This design was run with modified .lib files in place of the original ASAP7 PDK's. Gate delays, capacitances and power were changed (see the excerpt below), so these are not the results of the original ASAP7. The PDK's .lef, .gds and wire RC files are unchanged.

==> src/rtl/k_and_s_pkg.sv <==
// Shared types for the K&S RAM access path: arbiter FSM states and requester identities.
package k_and_s_pkg;

    typedef enum logic [1:0] {ARB_IDLE, ARB_ISSUE, ARB_WAIT, ARB_DONE} arb_state_t;
    typedef enum logic {REQ_CORE, REQ_DBG} requester_t;

    localparam int unsigned REQ_N = 2;

    function automatic requester_t other_requester(input requester_t r);
        return (r == REQ_CORE) ? REQ_DBG : REQ_CORE;
    endfunction

endpackage

==> src/rtl/rr_arbiter2.sv <==
// Two-way round-robin pick between core and debug, with optional debug-wins-ties override.
module rr_arbiter2
    import k_and_s_pkg::*;
(
    input  logic [REQ_N-1:0] req,
    input  requester_t       last_winner,
    input  logic             dbg_priority,
    output logic             grant_valid_c,
    output requester_t       winner_c
);

    always_comb begin
        grant_valid_c = |req;
        winner_c      = REQ_CORE;
        if (req == 2'b11) begin
            winner_c = dbg_priority ? REQ_DBG : other_requester(last_winner);
        end else if (req[1]) begin
            winner_c = REQ_DBG;
        end
    end

endmodule

==> src/rtl/ram_access_arbiter.sv <==
// Sequences single-port RAM accesses from the core and the debug port as one
// multi-cycle transaction at a time, each ending with a one-cycle done pulse.
module ram_access_arbiter
    import k_and_s_pkg::*;
#(
    parameter int unsigned ADDR_W      = 5,
    parameter int unsigned DATA_W      = 16,
    parameter int unsigned RAM_LATENCY = 1
) (
    input  logic              clk,
    input  logic              rst_n,
    input  logic              core_req,
    input  logic              core_we,
    input  logic [ADDR_W-1:0] core_addr,
    input  logic [DATA_W-1:0] core_wdata,
    output logic              core_done,
    output logic [DATA_W-1:0] core_rdata,
    input  logic              dbg_req,
    input  logic              dbg_we,
    input  logic [ADDR_W-1:0] dbg_addr,
    input  logic [DATA_W-1:0] dbg_wdata,
    output logic              dbg_done,
    output logic [DATA_W-1:0] dbg_rdata,
    input  logic              dbg_priority,
    output logic              busy,
    output logic [ADDR_W-1:0] ram_addr,
    output logic [DATA_W-1:0] ram_wdata,
    output logic              ram_we,
    input  logic [DATA_W-1:0] ram_rdata
);

    localparam int unsigned      CNT_W    = $clog2(RAM_LATENCY + 1);
    localparam logic [CNT_W-1:0] CNT_INIT = CNT_W'(RAM_LATENCY - 1);

    arb_state_t        state_q, state_d;
    requester_t        winner_q, winner_d;
    requester_t        last_winner_q, last_winner_d;
    logic              we_q, we_d;
    logic [CNT_W-1:0]  cnt_q, cnt_d;
    logic [ADDR_W-1:0] ram_addr_q, ram_addr_d;
    logic [DATA_W-1:0] ram_wdata_q, ram_wdata_d;
    logic              ram_we_q, ram_we_d;
    logic              core_done_q, core_done_d;
    logic              dbg_done_q, dbg_done_d;
    logic [DATA_W-1:0] core_rdata_q, core_rdata_d;
    logic [DATA_W-1:0] dbg_rdata_q, dbg_rdata_d;
    logic              busy_q, busy_d;

    logic              grant_valid_c;
    requester_t        pick_c;

    rr_arbiter2 u_rr_arbiter2 (
        .req           ({dbg_req, core_req}),
        .last_winner   (last_winner_q),
        .dbg_priority  (dbg_priority),
        .grant_valid_c (grant_valid_c),
        .winner_c      (pick_c)
    );

    // Outputs are registered, so each is computed for the state being entered.
    always_comb begin
        state_d       = state_q;
        winner_d      = winner_q;
        last_winner_d = last_winner_q;
        we_d          = we_q;
        cnt_d         = cnt_q;
        ram_addr_d    = ram_addr_q;
        ram_wdata_d   = ram_wdata_q;
        ram_we_d      = 1'b0;
        core_done_d   = 1'b0;
        dbg_done_d    = 1'b0;
        core_rdata_d  = core_rdata_q;
        dbg_rdata_d   = dbg_rdata_q;

        unique case (state_q)
            ARB_IDLE: begin
                if (grant_valid_c) begin
                    winner_d      = pick_c;
                    last_winner_d = pick_c;
                    if (pick_c == REQ_DBG) begin
                        we_d        = dbg_we;
                        ram_addr_d  = dbg_addr;
                        ram_wdata_d = dbg_wdata;
                    end else begin
                        we_d        = core_we;
                        ram_addr_d  = core_addr;
                        ram_wdata_d = core_wdata;
                    end
                    ram_we_d = we_d;
                    state_d  = ARB_ISSUE;
                end
            end
            ARB_ISSUE: begin
                if (we_q) begin
                    state_d     = ARB_DONE;
                    core_done_d = (winner_q == REQ_CORE);
                    dbg_done_d  = (winner_q == REQ_DBG);
                end else begin
                    state_d = ARB_WAIT;
                    cnt_d   = CNT_INIT;
                end
            end
            ARB_WAIT: begin
                if (cnt_q == '0) begin
                    if (winner_q == REQ_DBG) begin
                        dbg_rdata_d = ram_rdata;
                    end else begin
                        core_rdata_d = ram_rdata;
                    end
                    state_d     = ARB_DONE;
                    core_done_d = (winner_q == REQ_CORE);
                    dbg_done_d  = (winner_q == REQ_DBG);
                end else begin
                    cnt_d = cnt_q - CNT_W'(1);
                end
            end
            ARB_DONE: begin
                state_d = ARB_IDLE;
            end
            default: begin
                state_d = ARB_IDLE;
            end
        endcase

        busy_d = (state_d != ARB_IDLE);
    end

    always_ff @(posedge clk) begin
        if (!rst_n) begin
            state_q       <= ARB_IDLE;
            winner_q      <= REQ_CORE;
            last_winner_q <= REQ_DBG;
            we_q          <= 1'b0;
            cnt_q         <= '0;
            ram_addr_q    <= '0;
            ram_wdata_q   <= '0;
            ram_we_q      <= 1'b0;
            core_done_q   <= 1'b0;
            dbg_done_q    <= 1'b0;
            core_rdata_q  <= '0;
            dbg_rdata_q   <= '0;
            busy_q        <= 1'b0;
        end else begin
            state_q       <= state_d;
            winner_q      <= winner_d;
            last_winner_q <= last_winner_d;
            we_q          <= we_d;
            cnt_q         <= cnt_d;
            ram_addr_q    <= ram_addr_d;
            ram_wdata_q   <= ram_wdata_d;
            ram_we_q      <= ram_we_d;
            core_done_q   <= core_done_d;
            dbg_done_q    <= dbg_done_d;
            core_rdata_q  <= core_rdata_d;
            dbg_rdata_q   <= dbg_rdata_d;
            busy_q        <= busy_d;
        end
    end

    assign core_done  = core_done_q;
    assign dbg_done   = dbg_done_q;
    assign core_rdata = core_rdata_q;
    assign dbg_rdata  = dbg_rdata_q;
    assign busy       = busy_q;
    assign ram_addr   = ram_addr_q;
    assign ram_wdata  = ram_wdata_q;
    assign ram_we     = ram_we_q;

endmodule

==> config.mk <==
export PLATFORM = asap7
export DESIGN_NAME = ram_access_arbiter
export DESIGN_NICKNAME = d
export VERILOG_FILES = /design/src/rtl/k_and_s_pkg.sv /design/src/rtl/rr_arbiter2.sv /design/src/rtl/ram_access_arbiter.sv
export SDC_FILE = /design/constraint.sdc
export NUM_CORES = 1
export LEC_CHECK = 0
export ABC_CLOCK_PERIOD_IN_PS = 500
export BUFFER_PORTS_ARGS = -buffer_cell BUFx2_ASAP7_75t_R
export CAP_MARGIN = 20
export CELL_PAD_IN_SITES_DETAIL_PLACEMENT = 2
export CELL_PAD_IN_SITES_GLOBAL_PLACEMENT = 2
export CORE_MARGIN = 3
export CORE_UTILIZATION = 30
export CORNER = WC
export DETAILED_ROUTE_END_ITERATION = 12
export PLACE_DENSITY_LB_ADDON = 0.1
export SYNTH_ARGS = -nofsm -noshare
export SYNTH_HDL_FRONTEND = slang
export SYNTH_SLANG_ARGS = --single-unit
export WC_NLDM_LIB_FILES = /design/modified/asap7sc7p5t_AO_RVT_SS_nldm_211120.lib /design/modified/asap7sc7p5t_INVBUF_RVT_SS_nldm_220122.lib /design/modified/asap7sc7p5t_OA_RVT_SS_nldm_211120.lib /design/modified/asap7sc7p5t_SIMPLE_RVT_SS_nldm_211120.lib /design/modified/asap7sc7p5t_SEQ_RVT_SS_nldm_220123.lib
==> constraint.sdc <==
# times in ps, capacitances in fF
create_clock -name clk -period 500 [get_ports clk]
set_clock_uncertainty 15 [all_clocks]
set_input_delay 50 -clock clk [delete_from_list [all_inputs] [get_ports clk]]
set_output_delay 50 -clock clk [all_outputs]
set_load 3 [all_outputs]
==> asap7_excerpts/config.mk <==
# From asap7/config.mk (excerpt)
# The design's config.mk overrides what is set with ?=.
export DONT_USE_CELLS          = *x1p*_ASAP7* *xp*_ASAP7*
export DONT_USE_CELLS          += SDF* ICG*
export MIN_ROUTING_LAYER       ?= M2
export MIN_CLK_ROUTING_LAYER   ?= M4
export MAX_ROUTING_LAYER       ?= M7
==> asap7_excerpts/tech.lef <==
# From asap7/lef/asap7_tech_1x_201209.lef (excerpt)
LAYER M2
  TYPE ROUTING ;
  DIRECTION HORIZONTAL ;
  WIDTH 0.018 ;
  PITCH 0.045 0.036 ;
END M2
LAYER M3
  TYPE ROUTING ;
  DIRECTION VERTICAL ;
  PITCH 0.036 ;
  WIDTH 0.018 ;
END M3
LAYER M4
  TYPE ROUTING ;
  DIRECTION HORIZONTAL ;
  PITCH 0.048 ;
  WIDTH 0.024 ;
END M4
LAYER M5
  TYPE ROUTING ;
  DIRECTION VERTICAL ;
  PITCH 0.048 ;
  WIDTH 0.024 ;
END M5
LAYER M6
  TYPE ROUTING ;
  DIRECTION HORIZONTAL ;
  PITCH 0.064 ;
  WIDTH 0.032 ;
END M6
LAYER M7
  TYPE ROUTING ;
  DIRECTION VERTICAL ;
  PITCH 0.064 ;
  WIDTH 0.032 ;
  TYPE ROUTING ;
  DIRECTION VERTICAL ;
END M7
# From asap7/lef/asap7sc7p5t_28_R_1x_220121a.lef (excerpt)
SITE asap7sc7p5t
  CLASS CORE ;
  SIZE 0.054 BY 0.270 ;
END asap7sc7p5t
==> asap7_excerpts/setRC.tcl <==
# From asap7/setRC.tcl (excerpt)
# Resistance in kohm and capacitance in fF, per um of wire. Final timing uses extracted values instead.
set_layer_rc -layer M2 -resistance 4.62311E-02 -capacitance 1.84542E-01
set_layer_rc -layer M3 -resistance 3.63251E-02 -capacitance 1.53955E-01
set_layer_rc -layer M4 -resistance 2.03083E-02 -capacitance 1.89434E-01
set_layer_rc -layer M5 -resistance 1.93005E-02 -capacitance 1.71593E-01
set_layer_rc -layer M6 -resistance 1.18619E-02 -capacitance 1.76146E-01
set_layer_rc -layer M7 -resistance 1.25311E-02 -capacitance 1.47030E-01
set_wire_rc -signal -resistance 3.23151E-02 -capacitance 1.73323E-01
set_wire_rc -clock -resistance 5.13971E-02 -capacitance 1.44549E-01
==> asap7_excerpts/modified/cells.lib <==
/* modified .lib (not the original values) */
/* An excerpt, not the whole library; the values are the modified ones that the flow read. It holds,
   for a selection of cell families, the type with the most instances after synthesis of run 1. It
   also covers part of the worst setup path after synthesis of run 1. Some of that path's arcs have
   their delay table, with only the index points near the path's slews and loads. Where several
   tables fit an arc's edges, the slowest sets its delay; tables that set no delay on this path are
   left out. The other tables are samples, cut to their first index points. Units and nominal
   conditions, the same in each file, are given once. Other cells, attributes and tables are
   omitted. */
/* /design/modified/asap7sc7p5t_AO_RVT_SS_nldm_211120.lib (modified) */
library (asap7sc7p5t_AO_RVT_SS_nldm_211120) {
  delay_model : table_lookup;
  capacitive_load_unit (1,ff);
  leakage_power_unit : "1pW";
  time_unit : "1ps";
  voltage_unit : "1V";
  nom_voltage : 0.63;
  lu_table_template (delay_template_7x7_x1) {
    variable_1 : input_net_transition;
    variable_2 : total_output_net_capacitance;
  }
  cell (AO221x1_ASAP7_75t_R) {
    area : 0.1458;
    leakage_power () {
      value : 2127.13;
    }
    pin (Y) {
      direction : output;
      function : "(A1 * A2) + (B1 * B2) + (C)";
      timing () {
        related_pin : "A1";
        timing_sense : positive_unate;
        timing_type : combinational;
        cell_rise (delay_template_7x7_x1) {
          index_1 ("5, 10");
          index_2 ("0.72, 1.44, 2.88");
          values ( \
            "49.9036, 57.7304, 71.3627", \
            "51.8551, 59.6992, 73.3431" \
          );
        }
      }
    }
    pin (A1) {
      direction : input;
      capacitance : 0.445898;
      rise_capacitance : 0.443005;
      fall_capacitance : 0.445898;
    }
    pin (A2) {
      direction : input;
      capacitance : 0.412761;
      rise_capacitance : 0.411834;
      fall_capacitance : 0.412761;
    }
    pin (B1) {
      direction : input;
      capacitance : 0.493329;
      rise_capacitance : 0.493216;
      fall_capacitance : 0.493329;
    }
    pin (B2) {
      direction : input;
      capacitance : 0.460082;
      rise_capacitance : 0.460082;
      fall_capacitance : 0.455909;
    }
    pin (C) {
      direction : input;
      capacitance : 0.456853;
      rise_capacitance : 0.452579;
      fall_capacitance : 0.456853;
    }
  }
}
/* /design/modified/asap7sc7p5t_INVBUF_RVT_SS_nldm_220122.lib (modified) */
library (asap7sc7p5t_INVBUF_RVT_SS_nldm_211120) {
  lu_table_template (delay_template_7x7_x1) {
    variable_1 : input_net_transition;
    variable_2 : total_output_net_capacitance;
  }
  cell (BUFx2_ASAP7_75t_R) {
    area : 0.0729;
    leakage_power () {
      value : 2281.94;
    }
    pin (Y) {
      direction : output;
      function : "A";
      timing () {
        related_pin : "A";
        timing_sense : positive_unate;
        timing_type : combinational;
        cell_fall (delay_template_7x7_x1) {
          index_1 ("20, 40");
          index_2 ("2.88, 5.76");
          values ( \
            "52.6498, 63.7101", \
            "62.5037, 73.52" \
          );
        }
      }
    }
    pin (A) {
      direction : input;
      capacitance : 0.622995;
      rise_capacitance : 0.622995;
      fall_capacitance : 0.622841;
    }
  }
  cell (INVx1_ASAP7_75t_R) {
    area : 0.04374;
    leakage_power () {
      value : 572.798;
    }
    pin (Y) {
      direction : output;
      function : "!A";
      timing () {
        related_pin : "A";
        timing_sense : negative_unate;
        timing_type : combinational;
        cell_fall (delay_template_7x7_x1) {
          index_1 ("40, 80");
          index_2 ("2.88, 5.76, 11.52");
          values ( \
            "41.5015, 59.6343, 95.7168", \
            "57.2361, 79.7472, 116.166" \
          );
        }
      }
    }
    pin (A) {
      direction : input;
      capacitance : 0.54404;
      rise_capacitance : 0.54404;
      fall_capacitance : 0.543425;
    }
  }
}
/* /design/modified/asap7sc7p5t_OA_RVT_SS_nldm_211120.lib (modified) */
library (asap7sc7p5t_OA_RVT_SS_nldm_211120) {
  lu_table_template (delay_template_7x7_x1) {
    variable_1 : input_net_transition;
    variable_2 : total_output_net_capacitance;
  }
  power_lut_template (power_template_7x7_x1) {
    variable_1 : input_transition_time;
    variable_2 : total_output_net_capacitance;
  }
  cell (OA211x2_ASAP7_75t_R) {
    area : 0.11664;
    leakage_power () {
      value : 1795.78;
    }
    pin (Y) {
      direction : output;
      function : "(A1 * B * C) + (A2 * B * C)";
      timing () {
        related_pin : "B";
        timing_sense : positive_unate;
        timing_type : combinational;
        when : "(A1 * !A2 * C)";
        cell_rise (delay_template_7x7_x1) {
          index_1 ("10, 20, 40");
          index_2 ("1.44, 2.88, 5.76");
          values ( \
            "59.9859, 69.7043, 85.9962", \
            "63.9232, 73.6318, 89.9166", \
            "71.6465, 81.3251, 97.5956" \
          );
        }
      }
      internal_power () {
        related_pin : "C";
        when : "(!A1 * A2 * B)";
        rise_power (power_template_7x7_x1) {
          index_1 ("5, 10");
          index_2 ("1.44, 2.88");
          values ( \
            "0.131226, 0.134665", \
            "0.130609, 0.134058" \
          );
        }
      }
    }
    pin (A1) {
      direction : input;
      capacitance : 0.579223;
      rise_capacitance : 0.576069;
      fall_capacitance : 0.579223;
    }
    pin (A2) {
      direction : input;
      capacitance : 0.616196;
      rise_capacitance : 0.616196;
      fall_capacitance : 0.61562;
    }
    pin (B) {
      direction : input;
      capacitance : 0.467126;
      rise_capacitance : 0.467126;
      fall_capacitance : 0.460717;
    }
    pin (C) {
      direction : input;
      capacitance : 0.4802;
      rise_capacitance : 0.4802;
      fall_capacitance : 0.471384;
    }
  }
}
/* /design/modified/asap7sc7p5t_SIMPLE_RVT_SS_nldm_211120.lib (modified) */
library (asap7sc7p5t_SIMPLE_RVT_SS_nldm_211120) {
  lu_table_template (delay_template_7x7_x1) {
    variable_1 : input_net_transition;
    variable_2 : total_output_net_capacitance;
  }
  power_lut_template (power_template_7x7_x1) {
    variable_1 : input_transition_time;
    variable_2 : total_output_net_capacitance;
  }
  cell (AND2x2_ASAP7_75t_R) {
    area : 0.08748;
    leakage_power () {
      value : 2010.03;
    }
    pin (Y) {
      direction : output;
      function : "(A * B)";
      timing () {
        related_pin : "A";
        timing_sense : positive_unate;
        timing_type : combinational;
        cell_rise (delay_template_7x7_x1) {
          index_1 ("5, 10, 20");
          index_2 ("1.44, 2.88");
          values ( \
            "25.2151, 30.271", \
            "26.4858, 31.5392", \
            "28.8201, 33.8577" \
          );
        }
      }
    }
    pin (A) {
      direction : input;
      capacitance : 0.460921;
      rise_capacitance : 0.460921;
      fall_capacitance : 0.450269;
    }
    pin (B) {
      direction : input;
      capacitance : 0.5051;
      rise_capacitance : 0.504585;
      fall_capacitance : 0.5051;
    }
  }
  cell (NAND2x1_ASAP7_75t_R) {
    area : 0.08748;
    leakage_power () {
      value : 775.124;
    }
    pin (Y) {
      direction : output;
      function : "(!A) + (!B)";
      timing () {
        related_pin : "B";
        timing_sense : negative_unate;
        timing_type : combinational;
        cell_rise (delay_template_7x7_x1) {
          index_1 ("40, 80");
          index_2 ("0.72, 1.44");
          values ( \
            "21.2571, 27.0367", \
            "28.3113, 36.1672" \
          );
        }
      }
      internal_power () {
        related_pin : "B";
        rise_power (power_template_7x7_x1) {
          index_1 ("5, 10, 20");
          index_2 ("0.72, 1.44, 2.88");
          values ( \
            "0.130061, 0.134129, 0.137088", \
            "0.124719, 0.129813, 0.133341", \
            "0.120571, 0.123319, 0.128462" \
          );
        }
      }
    }
    pin (A) {
      direction : input;
      capacitance : 0.786164;
      rise_capacitance : 0.786164;
      fall_capacitance : 0.758557;
    }
    pin (B) {
      direction : input;
      capacitance : 0.785777;
      rise_capacitance : 0.785699;
      fall_capacitance : 0.785777;
    }
  }
  cell (NOR2x1_ASAP7_75t_R) {
    area : 0.08748;
    leakage_power () {
      value : 1230.8;
    }
    pin (Y) {
      direction : output;
      function : "(!A * !B)";
      timing () {
        related_pin : "A";
        timing_sense : negative_unate;
        timing_type : combinational;
        cell_rise (delay_template_7x7_x1) {
          index_1 ("5, 10");
          index_2 ("0.72, 1.44");
          values ( \
            "16.1759, 21.57", \
            "18.0691, 23.5032" \
          );
        }
      }
    }
    pin (A) {
      direction : input;
      capacitance : 0.977813;
      rise_capacitance : 0.949616;
      fall_capacitance : 0.977813;
    }
    pin (B) {
      direction : input;
      capacitance : 0.99388;
      rise_capacitance : 0.99388;
      fall_capacitance : 0.992088;
    }
  }
  cell (OR3x1_ASAP7_75t_R) {
    area : 0.08748;
    leakage_power () {
      value : 1261.83;
    }
    pin (Y) {
      direction : output;
      function : "(A) + (B) + (C)";
      timing () {
        related_pin : "B";
        timing_sense : positive_unate;
        timing_type : combinational;
        cell_fall (delay_template_7x7_x1) {
          index_1 ("40, 80, 160");
          index_2 ("0.72, 1.44, 2.88");
          values ( \
            "75.4574, 83.8147, 97.3896", \
            "86.7805, 95.4735, 109.534", \
            "103.082, 112.215, 126.755" \
          );
        }
      }
    }
    pin (A) {
      direction : input;
      capacitance : 0.472294;
      rise_capacitance : 0.472294;
      fall_capacitance : 0.471658;
    }
    pin (B) {
      direction : input;
      capacitance : 0.439377;
      rise_capacitance : 0.433706;
      fall_capacitance : 0.439377;
    }
    pin (C) {
      direction : input;
      capacitance : 0.439825;
      rise_capacitance : 0.432141;
      fall_capacitance : 0.439825;
    }
  }
}
/* /design/modified/asap7sc7p5t_SEQ_RVT_SS_nldm_220123.lib (modified) */
library (asap7sc7p5t_SEQ_RVT_SS_nldm_220123) {
  lu_table_template (delay_template_7x7) {
    variable_1 : input_net_transition;
    variable_2 : total_output_net_capacitance;
  }
  power_lut_template (passive_power_template_7x1) {
    variable_1 : input_transition_time;
  }
  cell (DFFHQNx1_ASAP7_75t_R) {
    area : 0.2916;
    leakage_power () {
      value : 2581.56;
    }
    pin (QN) {
      direction : output;
      function : "IQN";
      timing () {
        related_pin : "CLK";
        timing_sense : non_unate;
        timing_type : rising_edge;
        cell_rise (delay_template_7x7) {
          index_1 ("5, 10");
          index_2 ("0.72, 1.44");
          values ( \
            "88.8726, 98.7298", \
            "91.2036, 101.054" \
          );
        }
      }
    }
    pin (CLK) {
      direction : input;
      capacitance : 0.513634;
      rise_capacitance : 0.513552;
      fall_capacitance : 0.513634;
      internal_power () {
        when : "(!D * !QN)";
        fall_power (passive_power_template_7x1) {
          index_1 ("5, 10");
          values ( \
            "0.550588, 0.548023" \
          );
        }
      }
    }
    pin (D) {
      direction : input;
      capacitance : 0.603435;
      rise_capacitance : 0.603435;
      fall_capacitance : 0.596456;
    }
    ff (IQN,IQNN) {
      clocked_on : "CLK";
      next_state : "!D";
    }
  }
}
The following results are with the modified .lib, not the original.
### Use of the excerpt's cells after synthesis of run 1

Instances and area:

| cell type | count | area (um^2) |
|---|---|---|
| INVx1 | 63 | 2.756 |
| DFFHQNx1 | 62 | 18.079 |
| OA211x2 | 53 | 6.182 |
| NAND2x1 | 32 | 2.799 |
| AND2x2 | 27 | 2.362 |
| AO221x1 | 19 | 2.770 |
| BUFx2 | 17 | 1.239 |
| NOR2x1 | 2 | 0.175 |
| OR3x1 | 2 | 0.175 |
| types not in the excerpt (12) | 27 | 2.945 |
| all cells | 304 | 39.483 |

### Slew, load and delay along the worst setup path after synthesis of run 1

OpenSTA, ideal clock, no wires.

| launch | value |
|---|---|
| path kind | reg-to-reg |
| clock arrival at the launching flip-flop | 0.0 ps |

Arcs:

| cell type | pins | edges | input transition (ps) | fanout | output load (fF) | arc delay (ps) | arrival at the output (ps) |
|---|---|---|---|---|---|---|---|
| DFFHQNx1 | CLK to QN | rise to rise | 0.0 | 2 | 1.05 | 91.0 | 91.0 |
| INVx1 | A to Y | rise to fall | 42.7 | 5 | 2.89 | 42.6 | 133.7 |
| OR3x1 | B to Y | fall to fall | 48.3 | 1 | 0.62 | 76.7 | 210.4 |
| BUFx2 | A to Y | fall to fall | 29.8 | 5 | 3.74 | 60.8 | 271.1 |
| BUFx3 | A to Y | fall to fall | 36.5 | 10 | 7.86 | 67.9 | 339.0 |
| NAND2x1 | B to Y | fall to rise | 46.7 | 1 | 0.47 | 20.3 | 359.3 |
| OA211x2 | B to Y | rise to rise | 24.8 | 1 | 0.60 | 60.1 | 419.5 |

| end of the path | value |
|---|---|
| data arrival time | 419.5 ps |
| required time | 446.4 ps |
| slack | 26.9 ps |

The following results are with the modified .lib, not the original.
==> summary.txt, run 1 <==
CLOCKING
------------------------------------------------------------------------------------
Worst-Skew Late Latency ...............................................       135 ps
Cell chosen for the clock root ........................................        BUFx4
CTS tree ..............................................................         done
Number of H-tree levels ...............................................            3
Number of setup buffers added after CTS ...............................            0
Clock slew seen by the registers of the worst setup and hold paths ....        44 ps
Cts repair resizes ....................................................            0
Total CTS buffers .....................................................            9
Sinks on Clock Net ....................................................           62
Number of buffers on the longest clock path ...........................            2

TIMING
------------------------------------------------------------------------------------
Final Worst Setup Slack ...............................................     21.48 ps
Slew headroom .........................................................       34.08%
Final-report setup violation count ....................................            0
Pin slew with the least headroom to its limit .........................     211.0 ps
Final hold vios .......................................................            0
Crit path time final ..................................................     478.5 ps
Crit share post-route .................................................       95.70%
Final Slew Violations .................................................            0
Setup repair after global routing missed its margin ...................           no
FMAX ..................................................................    2.090 GHz
Setup TNS .............................................................         0 ps

PLACED DESIGN
------------------------------------------------------------------------------------
Post-placement cell count .............................................          494
Number of I/O port buffers ............................................          121
Routability-driven placement congestion ratio .........................       0.4952
Post-placement worst setup slack ......................................     18.28 ps
Post-placement cell area ..............................................   49.78 um^2
Placed wire-length estimate ...........................................     956.5 um

ROUTE
------------------------------------------------------------------------------------
Uppermost metal layer occupied by signal nets .........................           M5
Total DRC errors in the routed layout .................................            0
Routed via count ......................................................         3140
Avg WL per Cell .......................................................     2.353 um
WL M3 .................................................................       483 um
Wl on M2 ..............................................................       417 um
M4 WL post-DR .........................................................       220 um
Average via count per standard cell ...................................        5.925
DR iter-0 viols .......................................................           89
Number of detailed-routing iterations run before antenna repair .......            6
Routed wire length ....................................................      1247 um
Final antenna-violating net count .....................................            0

DIE
------------------------------------------------------------------------------------
IO Pins ...............................................................          122
Starting density of the core ..........................................       31.16%
Die X .................................................................     17.47 um
Die height ............................................................     17.47 um
Area of the core ......................................................   126.7 um^2
Floorplan row count ...................................................           41
Die area ..............................................................   305.3 um^2

POWER AND IR DROP
------------------------------------------------------------------------------------
Cell Pwr Density ...................................................... 7757 nW/um^2
PnR Total Power .......................................................     408.9 uW
Peak ir drop on the vdd network .......................................   0.001624 V
Leakage power .........................................................    0.6477 uW

WORST SETUP PATH
------------------------------------------------------------------------------------
Crit Path Class .......................................................      reg2reg
Highest fanout seen on the critical path ..............................            9
Critical path launch point type .......................................    flip-flop
Required time of the worst setup path .................................       615 ps
Crit path capture type ................................................    flip-flop
Arrival time at the worst endpoint ....................................       594 ps

LAYOUT
------------------------------------------------------------------------------------
Post-route non-filler standard cell count .............................          530
N_diodes ..............................................................            0
Share of layout cells above drive strength 1 ..........................       57.59%
Number of nets in the final layout ....................................          509
Post-route cell area ..................................................   52.72 um^2
Layout area overhead ..................................................       33.53%

GRT
------------------------------------------------------------------------------------
GRT overflow ..........................................................            0
Total track usage .....................................................       4.803%
First-pass GRT wire length ............................................      1795 um
Vias in the first global route ........................................         3331
Pin count of the biggest net entering global routing ..................           39

JOB
------------------------------------------------------------------------------------
Maxcap violations .....................................................            0

SYNTHESIS
------------------------------------------------------------------------------------
Synth Instances .......................................................          304
Netlist area before placement .........................................   39.48 um^2
Share of synthesized area occupied by flip-flops and latches ..........       45.79%
Post-synth top flop ...................................................     DFFHQNx1
Number of flip-flops and latches in the synthesized netlist ...........           62
Nets in the synthesized netlist .......................................          369
Proportion of synthesized flip-flops having asynchronous set or reset .           0%
Synthesis Warnings ....................................................            1
Number of distinct library cells after synthesis ......................           21
Post-Synthesis Mean Instance Area .....................................  0.1299 um^2

RUN STATUS
------------------------------------------------------------------------------------
Status ................................................................ finished clean

WORST HOLD PATH
------------------------------------------------------------------------------------
Min-Delay Path Class ..................................................       in2reg

## cell families after synthesis
logic type	share of synthesized area, %
simple gates	14.88
compound gates	26.99
flops	45.79
buf+inv	12.33
## synth_stat cells, drive strengths merged (2+ instances only)
cell type   n  area (um^2)
INV        64        2.814
DFFHQN     62        18.08
OA211      53        6.182
NAND2      32        2.799
AND2       27        2.362
BUF        25        2.056
AO221      21        3.091
OA21        6       0.6124
OR3         3       0.2770
AND3        2       0.1750
AO21        2       0.1750
NOR2        2       0.1750
OAI21       2       0.2333
## timing repair
item,in CTS,in global routing
hold buffers,19,0
endpoints found under the setup margin,0,2
hold endpoints to repair,34,0
## per-layer routing
metal | GRT usage [%] | up-vias
M7 | 0 | -
M6 | 0 | 0
M5 | 3.480 | 0
M4 | 4.446 | 74
M3 | 8.117 | 177
M2 | 8.080 | 1591
M1 | - | 1298
## through the flow
step                utilization (%)  hold slack (ps)
finish                        41.60            11.61
global route                  41.60            3.595
CTS                           41.35            6.661
detailed placement            39.28            104.6
global placement              39.28            104.6
floorplan                         -            80.01
## critical path: stages, from the launching register on
cell and delay, ps:
DFFHQNx1 141, AND2x2 45, OAI21x1 36, BUFx2 77
AO221x1 73, OA211x2 85
## worst paths after layout
path,from,end,slack [ps],cells after the start
worst max-delay path,state_q[1],ram_addr[4],21,5
worst max register to register,state_q[1],ram_addr[4],21,5
worst min register to register,winner_q,core_done,93,1
worst min-delay path,core_we,ram_we,12,4
## power breakdown
part	total, uW	switching [uW]	leakage [uW]	internal (uW)
logic	143	79.9	0.490	62.8
clock network	65.9	43.3	0.0208	22.6
registers	200	9.83	0.137	190
total	409	133	0.648	275
## area by class of cell
class                   instances  area (um^2)
clock inverters                 6       0.3208
well taps                      82        2.391
clock buffers                   9       0.9185
multi-input cells             155        16.85
flip-flops and latches         62        18.08
repair buffers                152        11.34
fillers                       869        74.01
inverters                      64        2.814
## placed cells by master, fill, tap and decap left out, types with 3 or more instances in the layout
master,netlist,routed
BUFx2,17,146
INVx1,63,65
DFFHQNx1,62,62
OA211x2,53,53
NAND2x1,32,32
AND2x2,27,27
AO221x1,19,19
BUFx4,0,9
OA21x2,6,6
INVx2,1,5
OR3x1,2,3
BUFx3,6,3
BUFx6f,2,3
## sequential cells by signal, summed over array words and instances (netlist names)
| signal | flops |
|---|---|
| ram_we | 1 |
| dbg_rdata | 16 |
| last_winner_q | 1 |
| state_q | 2 |
| ram_wdata | 16 |
| winner_q | 1 |
| we_q | 1 |
| busy | 1 |
| core_done | 1 |
| ram_addr | 5 |
| dbg_done | 1 |
| core_rdata | 16 |
Note: power is estimated with default switching activity, not from simulation.
==> run 2, diff against run 1 <==
- ABC_CLOCK_PERIOD_IN_PS: 500 -> 580
- CORE_UTILIZATION: 30 -> 32
- clock period: 500 -> 580 ps (I/O delays scaled with it)
The following results are with the modified .lib, not the original.
==> summary.txt, run 2 (synthesis results as in run 1) <==
PLACED DESIGN
---------------------------------------------------------------------------------
Post-placement cell area ...........................................   49.28 um^2
Post-placement cell count ..........................................          486
Number of I/O port buffers .........................................          121
Routability-driven placement congestion ratio ......................       0.4923
Placed wire-length estimate ........................................       935 um

WORST SETUP PATH
---------------------------------------------------------------------------------
Crit path capture type .............................................    flip-flop
Highest fanout seen on the critical path ...........................           23
Crit Path Class ....................................................      reg2reg
Count of cells along the worst register-to-register path ...........            6
Source of the worst register-to-register timing path ............... last_winner_q
Delay contributed by the slowest stage of the critical path ........       134 ps
Critical path launch point type ....................................    flip-flop
Arrival time at the worst endpoint .................................       642 ps
Most numerous cell on the critical path ............................        BUFx2
Reg-to-reg endpoint ................................................       ram_we
Slowest stage cell, crit path ......................................     DFFHQNx1
Slack of the worst reg-to-reg path .................................        35 ps
Required time of the worst setup path ..............................       676 ps
Cell breakdown of the critical path ................................ INVx1 > AO31x2 > AO22x1 > BUFx2 > AND3x1 > BUFx2

ROUTE
---------------------------------------------------------------------------------
DR iter-0 viols ....................................................          119
Final antenna-violating net count ..................................            0
Routed wire length .................................................      1194 um
Avg WL per Cell ....................................................     2.292 um
Routed via count ...................................................         3110
Number of detailed-routing iterations run before antenna repair ....            4
Total DRC errors in the routed layout ..............................            0
Average via count per standard cell ................................        5.969

TIMING
---------------------------------------------------------------------------------
Pin slew with the least headroom to its limit ......................     208.6 ps
Setup repair after global routing missed its margin ................           no
Crit share post-route ..............................................       94.05%
Setup TNS ..........................................................         0 ps
Final hold vios ....................................................            0
FMAX ...............................................................    1.833 GHz
Final-report setup violation count .................................            0
Final Slew Violations ..............................................            0
Slew headroom ......................................................       34.81%
Crit path time final ...............................................     545.5 ps

WORST HOLD PATH
---------------------------------------------------------------------------------
Worst Min Path Start ............................................... ram_rdata[13]
Min-Delay Path Class ...............................................       in2reg
Hold Crit Depth ....................................................            3
Hold worst-path end ................................................ dbg_rdata[13]

DIE
---------------------------------------------------------------------------------
Area of the core ...................................................   119.6 um^2
Die area ...........................................................   292.6 um^2
Die X ..............................................................     17.11 um
Die height .........................................................     17.11 um
Floorplan row count ................................................           40
IO Pins ............................................................          122
Starting density of the core .......................................       33.02%

GRT
---------------------------------------------------------------------------------
GRT overflow .......................................................            0
Vias in the first global route .....................................         3150
First-pass GRT wire length .........................................      1778 um
Pin count of the biggest net entering global routing ...............           38
Total track usage ..................................................       4.828%

LAYOUT
---------------------------------------------------------------------------------
Layout area overhead ...............................................       31.83%
Leading cell type in the layout, fill and taps excluded ............        BUFx2
Sequential cell area ...............................................   18.08 um^2
Number of nets in the final layout .................................          501
Area of combinational cells with multiple inputs ...................   16.53 um^2
Commonest cells after routing, fill and taps aside ................. BUFx2 (140), INVx1 (64), DFFHQNx1 (62), OA211x2 (53), NAND2x1 (32)
Post-route non-filler standard cell count ..........................          521
N_diodes ...........................................................            0
Share of layout cells above drive strength 1 .......................       57.37%
Fill cell total of the finished layout .............................          807
Post-route cell area ...............................................   52.05 um^2

POWER AND IR DROP
---------------------------------------------------------------------------------
Peak ir drop on the vdd network ....................................   0.002646 V
Cell Pwr Density ................................................... 6819 nW/um^2
Leakage power ......................................................    0.6391 uW

RUN STATUS
---------------------------------------------------------------------------------
Status ............................................................. finished clean

CLOCKING
---------------------------------------------------------------------------------
Sinks on Clock Net .................................................           62
CTS tree ...........................................................         done
Total CTS buffers ..................................................            9
Cell chosen for the clock root .....................................        BUFx4
Number of buffers on the longest clock path ........................            2
Number of setup buffers added after CTS ............................            0
Worst-Skew Late Latency ............................................       137 ps
Clock slew seen by the registers of the worst setup and hold paths .        51 ps
Number of H-tree levels ............................................            3

JOB
---------------------------------------------------------------------------------
Maxcap violations ..................................................            0

[run 2: worst max path at each step]
| stage | start | endpoint |
|---|---|---|
| after floorplan | state_q[0] | core_rdata[10] |
| after global placement | state_q[1] | ram_wdata[4] |
| after detailed placement | state_q[1] | ram_wdata[10] |
| after CTS | last_winner_q | ram_we |
| after global routing | last_winner_q | ram_we |
| final | last_winner_q | ram_we |
[run 2: final cells by class]
type | instances | area share, %
inverters | 64 | 5.406
flip-flops and latches | 62 | 34.73
well taps | 80 | 4.482
clock buffers | 9 | 1.765
clock inverters | 7 | 0.8964
multi-input cells | 153 | 31.76
repair buffers | 146 | 20.95
[run 2: layer usage]
layer,GRT usage [%],wire length (um),vias to the layer above
M3,7.832,445,178
M1,-,-,1278
M2,8.521,434,1587
M4,4.548,204,67
M7,0,0,-
M6,0,0,0
M5,3.343,109,0
[run 2: stage by stage]
step | setup WS [ps] | hold WS [ps] | utilization, % | power [uW]
after global routing | 8.985 | 7.075 | 43.54 | 370.8
after detailed placement | 74.00 | 108.0 | 41.22 | 301.0
final | 34.50 | 17.35 | 43.54 | 354.9
after CTS | 28.04 | 12.56 | 43.54 | 360.7
after global placement | 79.52 | 105.4 | 41.22 | 300.0
after floorplan | 106.9 | 88.01 | - | 266.6
[run 2: worst max-delay path, delay by kind of cell (launching register included)]
family                 cells  cell delay (ps)
and+or+nand+nor            1               32
AOI/OAI and AO/OA          2              205
buffers and inverters      3              128
DFF                        1              134
[run 2: what timing repair did]
action	CTS	global route
hold buffers	19	0
hold endpoints to repair	33	0
resized for setup	0	0
[run 2: report_power, final]
group	switching [uW]	internal [uW]	leakage [uW]
Combinational	67.5	53.4	0.479
Clock	40.4	20.6	0.0231
Sequential	8.58	164	0.137
==> run 3, diff against run 2 <==
- ABC_CLOCK_PERIOD_IN_PS: 580 -> 470
- CORE_UTILIZATION: 32 -> 27
- clock period: 580 -> 470 ps (I/O delays scaled with it)
The following results are with the modified .lib, not the original.
==> summary.txt, run 3 (synthesis results as in run 1) <==
WORST HOLD PATH
---------------------------------------------------------------------------------
Worst Min Path Start ............................................... ram_rdata[11]
Min-Delay Path Class ...............................................       in2reg

DIE
---------------------------------------------------------------------------------
IO Pins ............................................................          122
Floorplan row count ................................................           43
Die height .........................................................     18.09 um
Starting density of the core .......................................       28.24%
Die X ..............................................................     18.09 um
Area of the core ...................................................   139.8 um^2
Die area ...........................................................   327.3 um^2

RUN STATUS
---------------------------------------------------------------------------------
Status ............................................................. finished with violations
Violations in the final reports .................................... setup timing

LAYOUT
---------------------------------------------------------------------------------
N_diodes ...........................................................            0
Post-route non-filler standard cell count ..........................          554
Share of layout cells above drive strength 1 .......................       60.04%
Number of nets in the final layout .................................          528
Post-route cell area ...............................................   54.69 um^2
Commonest cells after routing, fill and taps aside ................. BUFx2 (161), INVx1 (63), DFFHQNx1 (62), OA211x2 (53), NAND2x1 (32)
Fill cell total of the finished layout .............................          919
Area of combinational cells with multiple inputs ...................   16.87 um^2
Sequential cell area ...............................................   18.08 um^2
Leading cell type in the layout, fill and taps excluded ............        BUFx2
Layout area overhead ...............................................       38.51%

WORST SETUP PATH
---------------------------------------------------------------------------------
Required time of the worst setup path ..............................       589 ps
Arrival time at the worst endpoint .................................       593 ps
Crit Path Class ....................................................      reg2reg
Crit path capture type .............................................    flip-flop
Crit path launch ...................................................   state_q[1]
Critical path launch point type ....................................    flip-flop
Slack of the worst reg-to-reg path .................................        -4 ps
Highest fanout seen on the critical path ...........................           11
Source of the worst register-to-register timing path ...............   state_q[1]

ROUTE
---------------------------------------------------------------------------------
DR iter-0 viols ....................................................          132
Total DRC errors in the routed layout ..............................            0
Routed wire length .................................................      1275 um
Average via count per standard cell ................................        5.960
Number of detailed-routing iterations run before antenna repair ....            4
M4 WL post-DR ......................................................       222 um
Wl on M2 ...........................................................       459 um
Final antenna-violating net count ..................................            0
Routed via count ...................................................         3302
Avg WL per Cell ....................................................     2.301 um
WL M3 ..............................................................       466 um

GRT
---------------------------------------------------------------------------------
First-pass GRT wire length .........................................      1834 um
Vias in the first global route .....................................         3319
Total track usage ..................................................       4.609%
Pin count of the biggest net entering global routing ...............           33
GRT overflow .......................................................            0

POWER AND IR DROP
---------------------------------------------------------------------------------
Leakage power ......................................................    0.6844 uW
Peak ir drop on the vdd network ....................................   0.001905 V
Cell Pwr Density ................................................... 8192 nW/um^2

JOB
---------------------------------------------------------------------------------
Maxcap violations ..................................................            0

CLOCKING
---------------------------------------------------------------------------------
Sinks on Clock Net .................................................           62
Total CTS buffers ..................................................            9
Clock slew seen by the registers of the worst setup and hold paths .        49 ps
Number of buffers on the longest clock path ........................            2
Number of H-tree levels ............................................            3
Cell chosen for the clock root .....................................        BUFx4
Worst-Skew Late Latency ............................................       137 ps
CTS tree ...........................................................         done

TIMING
---------------------------------------------------------------------------------
Final hold vios ....................................................            0
Crit path time final ...............................................     474.1 ps
Crit share post-route ..............................................       100.9%
Final-report setup violation count .................................            4
Pin slew with the least headroom to its limit ......................     172.4 ps
Setup repair after global routing missed its margin ................          yes
Worst hold margin ..................................................     7.689 ps
Slew headroom ......................................................       46.11%
Setup TNS ..........................................................    -8.303 ps
Final Slew Violations ..............................................            0
Final Worst Setup Slack ............................................    -4.081 ps
FMAX ...............................................................    2.109 GHz

PLACED DESIGN
---------------------------------------------------------------------------------
Post-placement cell count ..........................................          502
Number of I/O port buffers .........................................          121
Post-placement cell area ...........................................   50.36 um^2
Routability-driven placement congestion ratio ......................       0.5218
Post-placement worst setup slack ...................................    -9.021 ps
Placed wire-length estimate ........................................     965.5 um

-- run 3: cell count changes in the layout (fill, tap and decap cells not counted), sizes merged --
cell	delta
OR3	+1
AO31	+1
BUF	+25
-- run 3: final timing paths --
kind                                       to  cells after the start
worst min-delay path            dbg_rdata[11]                      3
worst min register to register      core_done                      2
worst max-delay path              ram_addr[3]                      5
worst max register to register    ram_addr[3]                      5
-- run 3: worst max-delay path, stage by stage (launching register included) --
cell and delay [ps]:
DFFHQNx1 136, AND2x2 44, OAI21x1 48, BUFx6f 68
AO221x2 76, OA211x2 84
-- run 3: metrics by stage --
| stage | total power, uW | util (%) |
|---|---|---|
| 2_1_floorplan | 329.1 | - |
| 3_3_place_gp | 375.1 | 36.02 |
| 3_5_place_dp | 376.0 | 36.02 |
| 4_1_cts | 451.6 | 38.29 |
| 5_1_grt | 468.1 | 39.12 |
| 6_report | 448.0 | 39.12 |
-- run 3: per-layer routing --
layer  track usage (%)  vias up
M3               7.110      191
M4               4.507       80
M2               8.283     1690
M5               3.390        4
M7                   0        -
M1                   -     1337
M6                   0        0
-- run 3: layout make-up --
cell class | instances | share of cell area [%]
clock inverters | 7 | 0.8531
flip-flops and latches | 62 | 33.06
clock buffers | 9 | 1.680
multi-input cells | 155 | 30.85
well taps | 86 | 4.585
repair buffers | 171 | 23.81
inverters | 64 | 5.172
-- run 3: power breakdown --
part | internal (uW) | leakage [uW] | switching, uW | total, uW
sequential | 202 | 0.137 | 10.4 | 213
combinational | 72.2 | 0.524 | 87.5 | 160
clock | 25.6 | 0.0231 | 49.6 | 75.2
-- run 3: timing repair --
action | CTS | global route
hold buffers | 19 | 11
pin swaps | 2 | 0
resized for setup | 1 | 5
setup buffers | 1 | 2
gates cloned | 2 | 1
setup endpoints to repair | 19 | 43
endpoints found under the hold margin | 34 | 16
